`src/rtl/sprite_plotter_if.sv`:
```
// Bus between the sprite plotter, its controller/ROM side (master) and the plotter itself (slave).
// Groups the draw request, the image-ROM port and the VGA pixel-write port.
interface sprite_plotter_if;
  logic        start;
  logic        fullScreen;
  logic        black;
  logic [7:0]  xInit;
  logic [6:0]  yInit;
  logic [14:0] romAddr;
  logic [2:0]  romColor;
  logic [7:0]  x;
  logic [6:0]  y;
  logic [2:0]  colour;
  logic        plot;
  logic        busy;
  logic        done;

  modport master (
    output start, fullScreen, black, xInit, yInit, romColor,
    input  romAddr, x, y, colour, plot, busy, done
  );

  modport slave (
    input  start, fullScreen, black, xInit, yInit, romColor,
    output romAddr, x, y, colour, plot, busy, done
  );
endinterface

```
`src/rtl/sprite_plotter.sv`:
```
// Sprite/full-screen plotter: scans a rectangle column-major, fetches one ROM colour per pixel
// and emits clipped x/y/colour/plot writes to the VGA adapter, then pulses done.
//
//   state | meaning
//   IDLE  | waiting for start; latches origin/mode on an accepted start
//   SCAN  | one ROM address per cycle, previous pixel emitted on the output stage
//   FLUSH | last pixel emitted, no new address
//   DONE  | one-cycle done pulse, then back to IDLE
module sprite_plotter #(
  parameter int SPRITE_W = 40,
  parameter int SPRITE_H = 40,
  parameter int SCREEN_W = 160,
  parameter int SCREEN_H = 120
) (
  input logic             clk,
  input logic             reset,
  sprite_plotter_if.slave bus
);

  typedef enum logic [1:0] {IDLE, SCAN, FLUSH, DONE} state_t;

  localparam logic [7:0] SPR_C_LAST  = 8'(SPRITE_W - 1);
  localparam logic [6:0] SPR_R_LAST  = 7'(SPRITE_H - 1);
  localparam logic [7:0] FULL_C_LAST = 8'(SCREEN_W - 1);
  localparam logic [6:0] FULL_R_LAST = 7'(SCREEN_H - 1);

  state_t      state, stateNext;
  logic        fullL, blackL;
  logic [7:0]  xL;
  logic [6:0]  yL;
  logic [7:0]  c;
  logic [6:0]  r;
  logic [7:0]  cLast;
  logic [6:0]  rLast;
  logic        lastPix;
  logic [8:0]  xSum;
  logic [7:0]  ySum;
  logic        inScreen;
  logic [2:0]  colourHold;

  assign cLast   = fullL ? FULL_C_LAST : SPR_C_LAST;
  assign rLast   = fullL ? FULL_R_LAST : SPR_R_LAST;
  assign lastPix = (c == cLast) && (r == rLast);

  // Widened sums so off-screen pixels are clipped instead of wrapping onto the screen.
  assign xSum     = {1'b0, (fullL ? 8'd0 : xL)} + {1'b0, c};
  assign ySum     = {1'b0, (fullL ? 7'd0 : yL)} + {1'b0, r};
  assign inScreen = (xSum < 9'(SCREEN_W)) && (ySum < 8'(SCREEN_H));

  always_ff @(posedge clk) begin
    if (reset) state <= IDLE;
    else       state <= stateNext;
  end

  always_comb begin
    stateNext = state;
    case (state)
      IDLE:    if (bus.start) stateNext = SCAN;
      SCAN:    if (lastPix) stateNext = FLUSH;
      FLUSH:   stateNext = DONE;
      DONE:    stateNext = IDLE;
      default: stateNext = IDLE;
    endcase
  end

  // ROM data arrives in the plot cycle, so colour passes straight through while plotting
  // and otherwise shows the last plotted colour.
  always_comb begin
    bus.busy   = (state != IDLE);
    bus.done   = (state == DONE);
    bus.colour = bus.plot ? (blackL ? 3'b000 : bus.romColor) : colourHold;
  end

  always_ff @(posedge clk) begin
    if (reset) begin
      fullL       <= 1'b0;
      blackL      <= 1'b0;
      xL          <= '0;
      yL          <= '0;
      c           <= '0;
      r           <= '0;
      bus.romAddr <= '0;
      bus.x       <= '0;
      bus.y       <= '0;
      bus.plot    <= 1'b0;
      colourHold  <= '0;
    end else begin
      bus.plot <= 1'b0;
      if (bus.plot) colourHold <= blackL ? 3'b000 : bus.romColor;
      case (state)
        IDLE: begin
          if (bus.start) begin
            fullL       <= bus.fullScreen;
            blackL      <= bus.black;
            xL          <= bus.xInit;
            yL          <= bus.yInit;
            c           <= '0;
            r           <= '0;
            bus.romAddr <= '0;
          end
        end
        SCAN: begin
          bus.x    <= xSum[7:0];
          bus.y    <= ySum[6:0];
          bus.plot <= inScreen;
          if (!lastPix) begin
            bus.romAddr <= bus.romAddr + 15'd1;
            if (r == rLast) begin
              r <= '0;
              c <= c + 8'd1;
            end else begin
              r <= r + 7'd1;
            end
          end
        end
        default: ;
      endcase
    end
  end

endmodule

```
`src/flat_wrapper.sv`:
```
// flat-port wrapper written by rule: the top's interface ports become plain ports
module sprite_plotter_flat 
#(
  parameter int SPRITE_W = 40,
  parameter int SPRITE_H = 40,
  parameter int SCREEN_W = 160,
  parameter int SCREEN_H = 120
)
  (clk, reset, bus_start, bus_fullScreen, bus_black, bus_xInit, bus_yInit, bus_romColor, bus_romAddr, bus_x, bus_y, bus_colour, bus_plot, bus_busy, bus_done);
  sprite_plotter_if bus_i ();
  input logic clk;
  input logic reset;
  input wire logic [$bits(bus_i.start)-1:0] bus_start;
  input wire logic [$bits(bus_i.fullScreen)-1:0] bus_fullScreen;
  input wire logic [$bits(bus_i.black)-1:0] bus_black;
  input wire logic [$bits(bus_i.xInit)-1:0] bus_xInit;
  input wire logic [$bits(bus_i.yInit)-1:0] bus_yInit;
  input wire logic [$bits(bus_i.romColor)-1:0] bus_romColor;
  output wire logic [$bits(bus_i.romAddr)-1:0] bus_romAddr;
  output wire logic [$bits(bus_i.x)-1:0] bus_x;
  output wire logic [$bits(bus_i.y)-1:0] bus_y;
  output wire logic [$bits(bus_i.colour)-1:0] bus_colour;
  output wire logic [$bits(bus_i.plot)-1:0] bus_plot;
  output wire logic [$bits(bus_i.busy)-1:0] bus_busy;
  output wire logic [$bits(bus_i.done)-1:0] bus_done;
  assign bus_i.start = bus_start;
  assign bus_i.fullScreen = bus_fullScreen;
  assign bus_i.black = bus_black;
  assign bus_i.xInit = bus_xInit;
  assign bus_i.yInit = bus_yInit;
  assign bus_i.romColor = bus_romColor;
  assign bus_romAddr = bus_i.romAddr;
  assign bus_x = bus_i.x;
  assign bus_y = bus_i.y;
  assign bus_colour = bus_i.colour;
  assign bus_plot = bus_i.plot;
  assign bus_busy = bus_i.busy;
  assign bus_done = bus_i.done;
  sprite_plotter #(.SPRITE_W(SPRITE_W), .SPRITE_H(SPRITE_H), .SCREEN_W(SCREEN_W), .SCREEN_H(SCREEN_H)) u_core (.clk(clk), .reset(reset), .bus(bus_i));
endmodule
```
`config.mk`:
```
export PLATFORM = ihp-sg13g2
export DESIGN_NAME = sprite_plotter_flat
export DESIGN_NICKNAME = d
export VERILOG_FILES = /design/src/rtl/sprite_plotter_if.sv /design/src/rtl/sprite_plotter.sv /design/src/flat_wrapper.sv
export SDC_FILE = /design/constraint.sdc
export NUM_CORES = 1
export LEC_CHECK = 0
export BUFFER_PORTS_ARGS = -buffer_cell sg13g2_buf_2
export CAP_MARGIN = 30
export CORE_MARGIN = 22
export CORE_UTILIZATION = 60
export CTS_BUF_LIST = sg13g2_buf_4 sg13g2_buf_8 sg13g2_buf_16
export DETAILED_ROUTE_END_ITERATION = 7
export PLACE_DENSITY = 0.83
export SYNTH_ARGS = -nofsm -noshare
export SYNTH_HDL_FRONTEND = slang
export SYNTH_SLANG_ARGS = --single-unit
```
`constraint.sdc`:
```
create_clock -name clk -period 2.2 [get_ports clk]
set_input_delay 0.22 -clock clk [delete_from_list [all_inputs] [get_ports clk]]
set_output_delay 0.22 -clock clk [all_outputs]
set_load 0.02 [all_outputs]
```
==> impl_metrics.env, run 1 <==
export IMPL_dieWidth_um=157
export IMPL_synth_flop_cell="dfrbpq_1"
export IMPL_tns_ns=0
export IMPL_p_clk_frac=0.426
export IMPL_setup_viol=0
export IMPL_drc_errors=0
export IMPL_synth_seq_area_share=0.436
export IMPL_powerDensity_nw_per_um2=389
export IMPL_wl_per_cell_um=22.8
export IMPL_yosysTopAreaCell="dfrbpq_1"
export IMPL_clk_path_buf_depth=2
export IMPL_ys_warnings_count=1
export IMPL_power_share_sequential=0.483
export IMPL_die_h_um=157
export IMPL_netSwitchingFraction=0.186
export IMPL_synth_avg_cell_area_sq_um=14.7
export IMPL_fin_worst_skew_ns=0.00567
export IMPL_dp_hpwl_um=11300
export IMPL_numCtsBuffers=17
export IMPL_path_clk_slew_ns=0.03
export IMPL_worst_skew_pair_late_latency_ns=0.46
export IMPL_vias=3877
export IMPL_grt_max_degree=17
export IMPL_layout_setup_ws_ns=0.274
export IMPL_fmax_ghz=0.519
export IMPL_gr_total_overflow=0
export IMPL_cp_end_kind="flop"
export IMPL_p_switching_uw=689
export IMPL_nNetsFinal=689
export IMPL_hold_viol=0
export IMPL_well_tap_count=0
export IMPL_wl_metal4_um=930
export IMPL_drv_fanout=1
export IMPL_root_buffer="buf_4"
export IMPL_initial_core_util=0.620
export IMPL_ys_types=35
export IMPL_r2r_end="u_core.state[0]"
export IMPL_min_path_type="in2reg"
export IMPL_synth_area_leaders="dfrbpq_1 44%, nor2_1 6.9%, nand2_1 6.3%"
export IMPL_fp_dieArea_sq_um=24600
export IMPL_syn_inst=518
export IMPL_area_delta_synth_final_pct=24.3
export IMPL_portBuffers=58
export IMPL_place_gp_congestion=0.494
export IMPL_slew_viol_final=0
export IMPL_grt_pass1_vias=3855
export IMPL_final_layout_size_suffix_gt1_frac=0.121
export IMPL_cp_arrival_ns=2.27
export IMPL_reg2regPathDepth=7
export IMPL_pwr_share_comb=0.090
export IMPL_dpl_worst_slack_ns=0.367
export IMPL_cts_resized=0
export IMPL_startpoint_type="flop"
export IMPL_ant_nets=0
export IMPL_drt_metal2_wl_um=8610
export IMPL_io_pins=59
export IMPL_min_from="bus_romColor[1]"
export IMPL_route_metal3_wl_um=5900
export IMPL_ys_seq_elements=68
export IMPL_peakVddDrop_mv=5.02
export IMPL_rsz0062_at_grt="false"
export IMPL_placementRows=29
export IMPL_core_area_sq_um=12300
export IMPL_grt_metal2_usage=0.244
export IMPL_slew_headroom=0.819
export IMPL_status="finished, violations left"
export IMPL_p_leak_uw=0.239
export IMPL_p_int_uw=3010
export IMPL_drtIter0Drc=268
export IMPL_top_usage_layer="Metal2"
export IMPL_max_cap_violations=0
export IMPL_path_max_fanout=8
export IMPL_period_share=0.875
export IMPL_crit_required_ns=2.54
export IMPL_tightestPinTransition_ns=0.455
export IMPL_whs_endpoint="u_core.colourHold[1]"
export IMPL_synth_top_cell_area_share=0.436
export IMPL_cts_tree="done"
export IMPL_critical_path_class="reg2reg"
export IMPL_grt_pass1_wl_um=24400
export IMPL_cts_sinks=68
export IMPL_metal3_usage=0.118
export IMPL_violations="fanout limit"
export IMPL_globalRouteTotalUtil=0.0884
export IMPL_n_antenna_cell=0
export IMPL_synth_area_sq_um=7640
export IMPL_finalWorstPathRequiredPeriod_ns=1.93
export IMPL_viasPerCell=5.74
export IMPL_htreeDepth=4
export IMPL_routed_wl_um=15400
export IMPL_holdPathStages=3
export IMPL_antenna_found_initial=0
export IMPL_r2r_slack_ns=0.27
export IMPL_use_metal4=0.00778
export IMPL_first_pass_iters=4
export IMPL_rr_startpoint="u_core.r[1]"
==> layer usage <==
metal | part of all wire | vias to the layer above
Metal1 | - | 2010
Metal4 | 0.060 | 0
Metal3 | 0.38 | 144
Metal2 | 0.56 | 1723
Metal5 | 0 | -
==> final cells by class <==
type | count | area [sq um]
flip-flops and latches | 68 | 3330
multi-input cells | 391 | 3740
repair buffers | 106 | 1050
fillers | 540 | 2820
inverters | 14 | 78.0
clock buffers | 17 | 740
clock inverters | 12 | 65.3
tie cells | 68 | 494
==> through the flow <==
stage / area [sq um] / hold slack (ns) / power, uW / instances / utilization
6_report: 9490 / 0.0454 / 3700 / 676 / 0.771
5_1_grt: 9490 / 0.0181 / 3820 / 676 / 0.771
4_1_cts: 9490 / 0.0200 / 3720 / 676 / 0.771
3_5_place_dp: 8380 / 0.298 / 2110 / 628 / 0.681
3_3_place_gp: 8380 / 0.284 / 2100 / 628 / 0.681
2_1_floorplan: 8120 / 0.278 / 2020 / 585 / -
==> power groups by stage <==
stage / Combinational [uW] / Clock, uW / Sequential, uW
6_report: 334 / 1580 / 1790
5_1_grt: 370 / 1660 / 1790
4_1_cts: 330 / 1600 / 1790
3_5_place_dp: 305 / 0 / 1810
3_3_place_gp: 296 / 0 / 1800
2_1_floorplan: 219 / 0 / 1800
==> sequential cells by signal (all words and copies together) (netlist names) <==
register	flops
u_core.blackL	1
u_core.bus.plot	1
u_core.bus.romAddr	15
u_core.bus.x	8
u_core.bus.y	7
u_core.c	8
u_core.colourHold	3
u_core.fullL	1
u_core.r	7
u_core.state	2
u_core.xL	8
u_core.yL	7
==> worst max-delay path, stage by stage, from the launching register on <==
cell and delay [ns]:
dfrbpq_1 0.27, nand2_2 0.12, nor2_1 0.12, nand4_1 0.23, o21ai_1 0.43, buf_1 0.19, a21oi_1 0.07, dlygate4sd3_1 0.38
==> worst max path at each step <==
| stage | endpoint | depth (start not counted) | from | slack [ns] |
|---|---|---|---|---|
| floorplan | u_core.bus.plot | 11 | u_core.r[0] | 0.82 |
| global placement | u_core.bus.romAddr[5] | 8 | u_core.r[1] | 0.51 |
| detailed placement | u_core.bus.romAddr[5] | 8 | u_core.r[1] | 0.37 |
| CTS | u_core.state[0] | 7 | u_core.r[1] | 0.33 |
| global route | u_core.bus.romAddr[5] | 8 | u_core.r[1] | 0.14 |
| finish | u_core.state[0] | 7 | u_core.r[1] | 0.27 |
==> what timing repair did <==
| action | 4_1_cts | 5_1_grt |
|---|---|---|
| endpoints found under the hold margin | 19 | 0 |
| hold buffers | 19 | 0 |
| setup buffers | 0 | 0 |
==> cells by family after synthesis <==
logic type / synth area share
compound gates: 0.115
xor+xnor: 0.0874
buf+inv: 0.0734
flops: 0.436
mux: 0.00238
other cells: 0.000950
simple gates: 0.284
==> Yosys cell counts, types with 2 or more instances <==
library cell   n
and4_1         4
xnor2_1       26
nor2_1        73
nor4_1         7
nand2b_1       6
inv_1         13
xor2_1        20
buf_1         26
nand3b_1       2
buf_8          5
a21o_1         3
and2_1        24
dfrbpq_1      68
buf_4          4
nand2_1       66
buf_2          8
nor3_1        18
o21ai_1       29
or4_1          2
nand2_2        2
or3_1          4
a21oi_1       40
nand4_1        9
nand3_1       12
nor2b_1       12
a22oi_1        8
a221oi_1       6
a21oi_2        3
or2_1         10
and3_1         3
==> cells in the final DEF, fill, tap and decap left out, types with 19 or more instances in the layout <==
cell and n:
dlygate4sd3_1 19, buf_2 58, nor2_1 73, xnor2_1 26, o21ai_1 29, buf_1 29
tiehi 68, xor2_1 20, dfrbpq_1 68, a21oi_1 40, nand2_1 66, and2_1 24
inv_1 25
No activity file was read; power rests on OpenSTA's default activity.
==> run 2: changes to the inputs <==
- CORE_ASPECT_RATIO: not set -> 0.8
==> run 2 against run 1 <==
Compared with the run above: the flow still finishes with violations (fanout limit); clock skew hardly changed; core utilization is 0.18 points lower; combinational power hardly changed; highest routed layer is now Metal5; die area is 0.25% higher; largest power group unchanged; global-route usage is 0.35 points lower; non-clock buffer count is 2 higher.
==> impl_metrics.env, run 2 (synthesized netlist as in run 1, its figures left out) <==
export IMPL_nNetsFinal=691
export IMPL_drv_fanout=1
export IMPL_max_cap_violations=0
export IMPL_critical_path_class="reg2reg"
export IMPL_first_pass_iters=4
export IMPL_fp_dieArea_sq_um=24700
export IMPL_grt_pass1_wl_um=24400
export IMPL_crit_chain="nand2_2, nor2_1, nand4_1, o21ai_1, buf_1, a21oi_1, dlygate4sd3_1"
export IMPL_drc_errors=0
export IMPL_tns_ns=0
export IMPL_path_clk_slew_ns=0.04
export IMPL_crit_path_top_delay_cell="o21ai_1"
export IMPL_violations="fanout limit"
export IMPL_wl_per_cell_um=22.2
export IMPL_viasPerCell=5.59
export IMPL_powerDensity_nw_per_um2=390
export IMPL_period_share=0.875
export IMPL_die_h_um=145
export IMPL_wl_metal4_um=469
export IMPL_htreeDepth=4
export IMPL_drtIter0Drc=234
export IMPL_cts_tree="done"
export IMPL_dieWidth_um=170
export IMPL_p_leak_uw=0.238
export IMPL_cp_arrival_ns=2.27
export IMPL_max_stage_delay_ns=0.45
export IMPL_startpoint_type="flop"
export IMPL_min_path_type="in2reg"
export IMPL_area_delta_synth_final_pct=24.5
export IMPL_fin_worst_skew_ns=0.00530
export IMPL_vias=3787
export IMPL_cts_setup_buffers=0
export IMPL_globalRouteTotalUtil=0.0850
export IMPL_peakVddDrop_mv=7.78
export IMPL_final_common_cell="nor2_1"
export IMPL_final_layout_size_suffix_gt1_frac=0.121
export IMPL_finalWorstPathRequiredPeriod_ns=1.93
export IMPL_core_area_sq_um=12400
export IMPL_cp_end_kind="flop"
export IMPL_placementRows=26
export IMPL_crit_required_ns=2.54
export IMPL_slew_headroom=0.809
export IMPL_well_tap_count=0
export IMPL_n_fill_cell=554
export IMPL_rsz0062_at_grt="false"
export IMPL_route_metal3_wl_um=6840
export IMPL_slew_viol_final=0
export IMPL_place_gp_congestion=0.517
export IMPL_portBuffers=58
export IMPL_layout_cells_most_common_list="73 x nor2_1, 68 x dfrbpq_1, 68 x tiehi"
export IMPL_root_buffer="buf_4"
export IMPL_initial_core_util=0.618
export IMPL_routed_wl_um=15000
export IMPL_gr_total_overflow=0
export IMPL_io_pins=59
export IMPL_holdPathStages=3
export IMPL_grt_max_degree=17
export IMPL_largest_register_ffs=15
export IMPL_largest_register="u_core.bus.romAddr"
export IMPL_numCtsBuffers=17
export IMPL_antenna_found_initial=0
export IMPL_dpl_cell_area_sq_um=8390
export IMPL_setup_viol=0
export IMPL_design_area_sq_um=9510
export IMPL_tightestPinTransition_ns=0.478
export IMPL_cts_sinks=68
export IMPL_fmax_ghz=0.519
export IMPL_grt_pass1_vias=3915
export IMPL_hold_viol=0
export IMPL_ant_nets=0
export IMPL_path_max_fanout=8
export IMPL_dr_max_layer_used="Metal5"
export IMPL_n_antenna_cell=0
export IMPL_worst_skew_pair_late_latency_ns=0.46
export IMPL_status="finished, violations left"
export IMPL_dp_hpwl_um=11200
export IMPL_reg2regPathDepth=7
export IMPL_clk_path_buf_depth=2
export IMPL_drt_metal2_wl_um=7680
-- run 2: cell types whose count changed in the layout (fill, tap and decap cells not counted), sizes merged --
cell  before  now
buf      104  106
-- run 2: through the flow --
step	util	hold WS [ns]	worst slack (ns)	power, uW	std cells
after floorplan	-	0.278	0.817	2020	585
after global placement	0.679	0.287	0.493	2100	630
after detailed placement	0.679	0.287	0.337	2110	630
after CTS	0.769	0.0115	0.281	3720	678
after global routing	0.769	0.0169	0.117	3820	678
final	0.769	0.0277	0.275	3710	678
-- run 2: cell type report --
cell class / count / area [sq um] / area share
tie cells: 68 / 494 / 0.0519
inverters: 14 / 78.0 / 0.00820
multi-input cells: 391 / 3740 / 0.393
clock buffers: 17 / 740 / 0.0778
repair buffers: 108 / 1060 / 0.112
flip-flops and latches: 68 / 3330 / 0.350
clock inverters: 12 / 65.3 / 0.00687
-- run 2: layer usage --
metal | track usage | up-vias
Metal5 | 0 | -
Metal4 | 0 | 2
Metal3 | 0.140 | 88
Metal2 | 0.207 | 1683
Metal1 | - | 2014
-- run 2: report_power, final --
group          total [uW]  switching (uW)  internal (uW)
clock                1580             456           1130
sequential           1790            36.5           1750
combinational         335             203            132
-- run 2: repair_timing --
action                    4_1_cts  5_1_grt
gates resized for setup         0        0
hold endpoints to repair       18        0
hold buffers                   19        0
-- run 2: worst paths after layout --
path	start	end	slack, ns
max	u_core.r[1]	u_core.state[0]	0.27
min	bus_romColor[1]	u_core.colourHold[1]	0.03
max reg2reg	u_core.r[1]	u_core.state[0]	0.27
min reg2reg	u_core.bus.x[6]	u_core.bus.x[6]	0.30
-- run 2: worst max-delay path: cells and delay by family, from the launching register on --
| family | cells | cell delay, ns |
|---|---|---|
| AOI/OAI and AO/OA | 2 | 0.51 |
| buffers and inverters | 2 | 0.57 |
| DFF | 1 | 0.28 |
| and+or+nand+nor | 3 | 0.46 |
==> run 3: changes to the inputs <==
- CELL_PAD_IN_SITES_DETAIL_PLACEMENT: not set -> 1
- CELL_PAD_IN_SITES_GLOBAL_PLACEMENT: not set -> 1
- CORE_MARGIN: 22 -> 17
- CORE_UTILIZATION: 60 -> 50
- PLACE_DENSITY: 0.83 -> 0.87
==> run 3 against run 2 <==
Compared with the run above: the run still ends with fanout limit unresolved; final cell count is 0.15% lower; power grew 0.42%; largest power group unchanged; clock-buffer cell count is the same; clock power about the same; worst hold slack improved by 0.012 ns; highest routed layer unchanged; routed wire length grew 15%.
==> impl_metrics.env, run 3 (synthesized netlist as in run 1, its figures left out) <==
export IMPL_slew_headroom=0.836
export IMPL_holdPathStages=3
export IMPL_layout_cells_most_common_list="73 x nor2_1, 68 x dfrbpq_1, 68 x tiehi"
export IMPL_tns_ns=0
export IMPL_worst_skew_pair_late_latency_ns=0.46
export IMPL_well_tap_count=0
export IMPL_rsz0062_at_grt="false"
export IMPL_utilization=0.652
export IMPL_p_clk_frac=0.427
export IMPL_design_area_sq_um=9500
export IMPL_worst_path_buf_inv=1
export IMPL_min_path_type="in2reg"
export IMPL_min_from="bus_romColor[0]"
export IMPL_area_delta_synth_final_pct=24.4
export IMPL_first_pass_iters=4
export IMPL_p_leak_uw=0.294
export IMPL_r2r_slack_ns=0.27
export IMPL_slew_viol_final=0
export IMPL_ant_nets=0
export IMPL_finalWorstPathRequiredPeriod_ns=1.93
export IMPL_dpl_worst_slack_ns=0.333
export IMPL_grt_pass1_wl_um=28200
export IMPL_final_layout_size_suffix_gt1_frac=0.121
export IMPL_max_cap_violations=0
export IMPL_n_antenna_cell=0
export IMPL_drv_fanout=1
export IMPL_cp_arrival_ns=2.26
export IMPL_reg2regPathDepth=9
export IMPL_io_pins=59
export IMPL_rr_startpoint="u_core.fullL"
export IMPL_powerDensity_nw_per_um2=392
export IMPL_p_switching_uw=713
export IMPL_cts_tree="done"
export IMPL_postCtsHoldBufs=19
export IMPL_die_h_um=145
export IMPL_routed_wl_um=17300
export IMPL_drtIter0Drc=227
export IMPL_path_max_fanout=8
export IMPL_dp_hpwl_um=12600
export IMPL_tightestPinTransition_ns=0.412
export IMPL_gr_total_overflow=0
export IMPL_r2r_end="u_core.bus.romAddr[9]"
export IMPL_cts_setup_buffers=0
export IMPL_fin_cells=677
export IMPL_dpl_cell_area_sq_um=8390
export IMPL_place_inst=629
export IMPL_pwr_share_comb=0.092
export IMPL_viasPerCell=5.79
export IMPL_cp_depth=9
export IMPL_nNetsFinal=690
export IMPL_crit_path_top_delay_cell="o21ai_1"
export IMPL_vias=3921
export IMPL_clk_path_buf_depth=2
export IMPL_cts_resized=0
export IMPL_wl_per_cell_um=25.6
export IMPL_startpoint_type="flop"
export IMPL_numCtsBuffers=17
export IMPL_globalRouteTotalUtil=0.0978
export IMPL_netSwitchingFraction=0.192
export IMPL_antenna_found_initial=0
export IMPL_max_stage_delay_ns=0.40
export IMPL_n_fill_cell=1012
export IMPL_dieWidth_um=172
export IMPL_layout_setup_ws_ns=0.273
export IMPL_portBuffers=58
export IMPL_critical_path_class="reg2reg"
export IMPL_setup_viol=0
export IMPL_placementRows=28
export IMPL_htreeDepth=4
export IMPL_initial_core_util=0.524
export IMPL_crit_family="compound AO/OA/AOI/OAI gates"
export IMPL_whs_endpoint="u_core.colourHold[0]"
export IMPL_root_buffer="buf_4"
export IMPL_hold_viol=0
export IMPL_fmax_ghz=0.519
export IMPL_crit_chain="buf_1, nand3_1, o21ai_1, nand4_1, o21ai_1, a21oi_2, nand3_1, or3_1, a21oi_1"
export IMPL_grt_max_degree=17
export IMPL_place_gp_congestion=0.456
export IMPL_route_metal3_wl_um=6900
export IMPL_drt_metal2_wl_um=9870
export IMPL_period_share=0.876
export IMPL_power_share_sequential=0.481
export IMPL_cts_sinks=68
export IMPL_cp_end_kind="flop"
export IMPL_largest_register="u_core.bus.romAddr"
export IMPL_crit_required_ns=2.53
export IMPL_core_area_sq_um=14600
export IMPL_grt_pass1_vias=4252
export IMPL_peakVddDrop_mv=6.31
export IMPL_status="finished, violations left"
export IMPL_path_clk_slew_ns=0.04
export IMPL_violations="fanout limit"
export IMPL_wl_metal4_um=568
export IMPL_largest_register_ffs=15
export IMPL_final_common_cell="nor2_1"
export IMPL_fin_worst_skew_ns=0.00587
export IMPL_dr_max_layer_used="Metal5"
export IMPL_drc_errors=0
export IMPL_fp_dieArea_sq_um=24900
export IMPL_p_int_uw=3010
==> run 3: worst max path at each step <==
stage            startpoint                     to
5_1_grt        u_core.fullL  u_core.bus.romAddr[9]
3_5_place_dp   u_core.fullL  u_core.bus.romAddr[9]
3_3_place_gp   u_core.fullL  u_core.bus.romAddr[5]
2_1_floorplan   u_core.r[0]        u_core.bus.plot
4_1_cts        u_core.fullL  u_core.bus.romAddr[9]
6_report       u_core.fullL  u_core.bus.romAddr[9]
==> run 3: per-stage QoR <==
stage,power (uW),hold slack (ns)
2_1_floorplan,2020,0.278
3_3_place_gp,2100,0.287
3_5_place_dp,2120,0.298
4_1_cts,3740,0.0153
5_1_grt,3850,0.00993
6_report,3720,0.0401
==> run 3: cell type report <==
class                           count  area, sq um  area share
Multi-Input combinational cell    391         3740       0.394
Sequential cell                    68         3330       0.351
Timing Repair Buffer              107         1050       0.111
Clock buffer                       17          740      0.0779
Tie cell                           68          494      0.0519
Inverter                           14         78.0     0.00821
Clock inverter                     12         65.3     0.00687
==> run 3: worst reg2reg max path: cells and delay by family (launching register included) <==
kind | cells | stage delay, ns
compound gates | 4 | 0.77
buf+inv | 1 | 0.19
flops | 1 | 0.21
simple gates | 4 | 0.62
==> run 3: power by group through the flow <==
| stage | combinational [uW] | clock (uW) | sequential, uW |
|---|---|---|---|
| after floorplan | 219 | 0 | 1800 |
| after global placement | 300 | 0 | 1800 |
| after detailed placement | 314 | 0 | 1810 |
| after CTS | 340 | 1610 | 1790 |
| after global routing | 380 | 1670 | 1800 |
| final | 342 | 1590 | 1790 |
==> run 3: layer usage <==
layer,up-vias,track usage
Metal5,-,0
Metal2,1814,0.259
Metal3,87,0.141
Metal1,2018,-
Metal4,2,0.00159
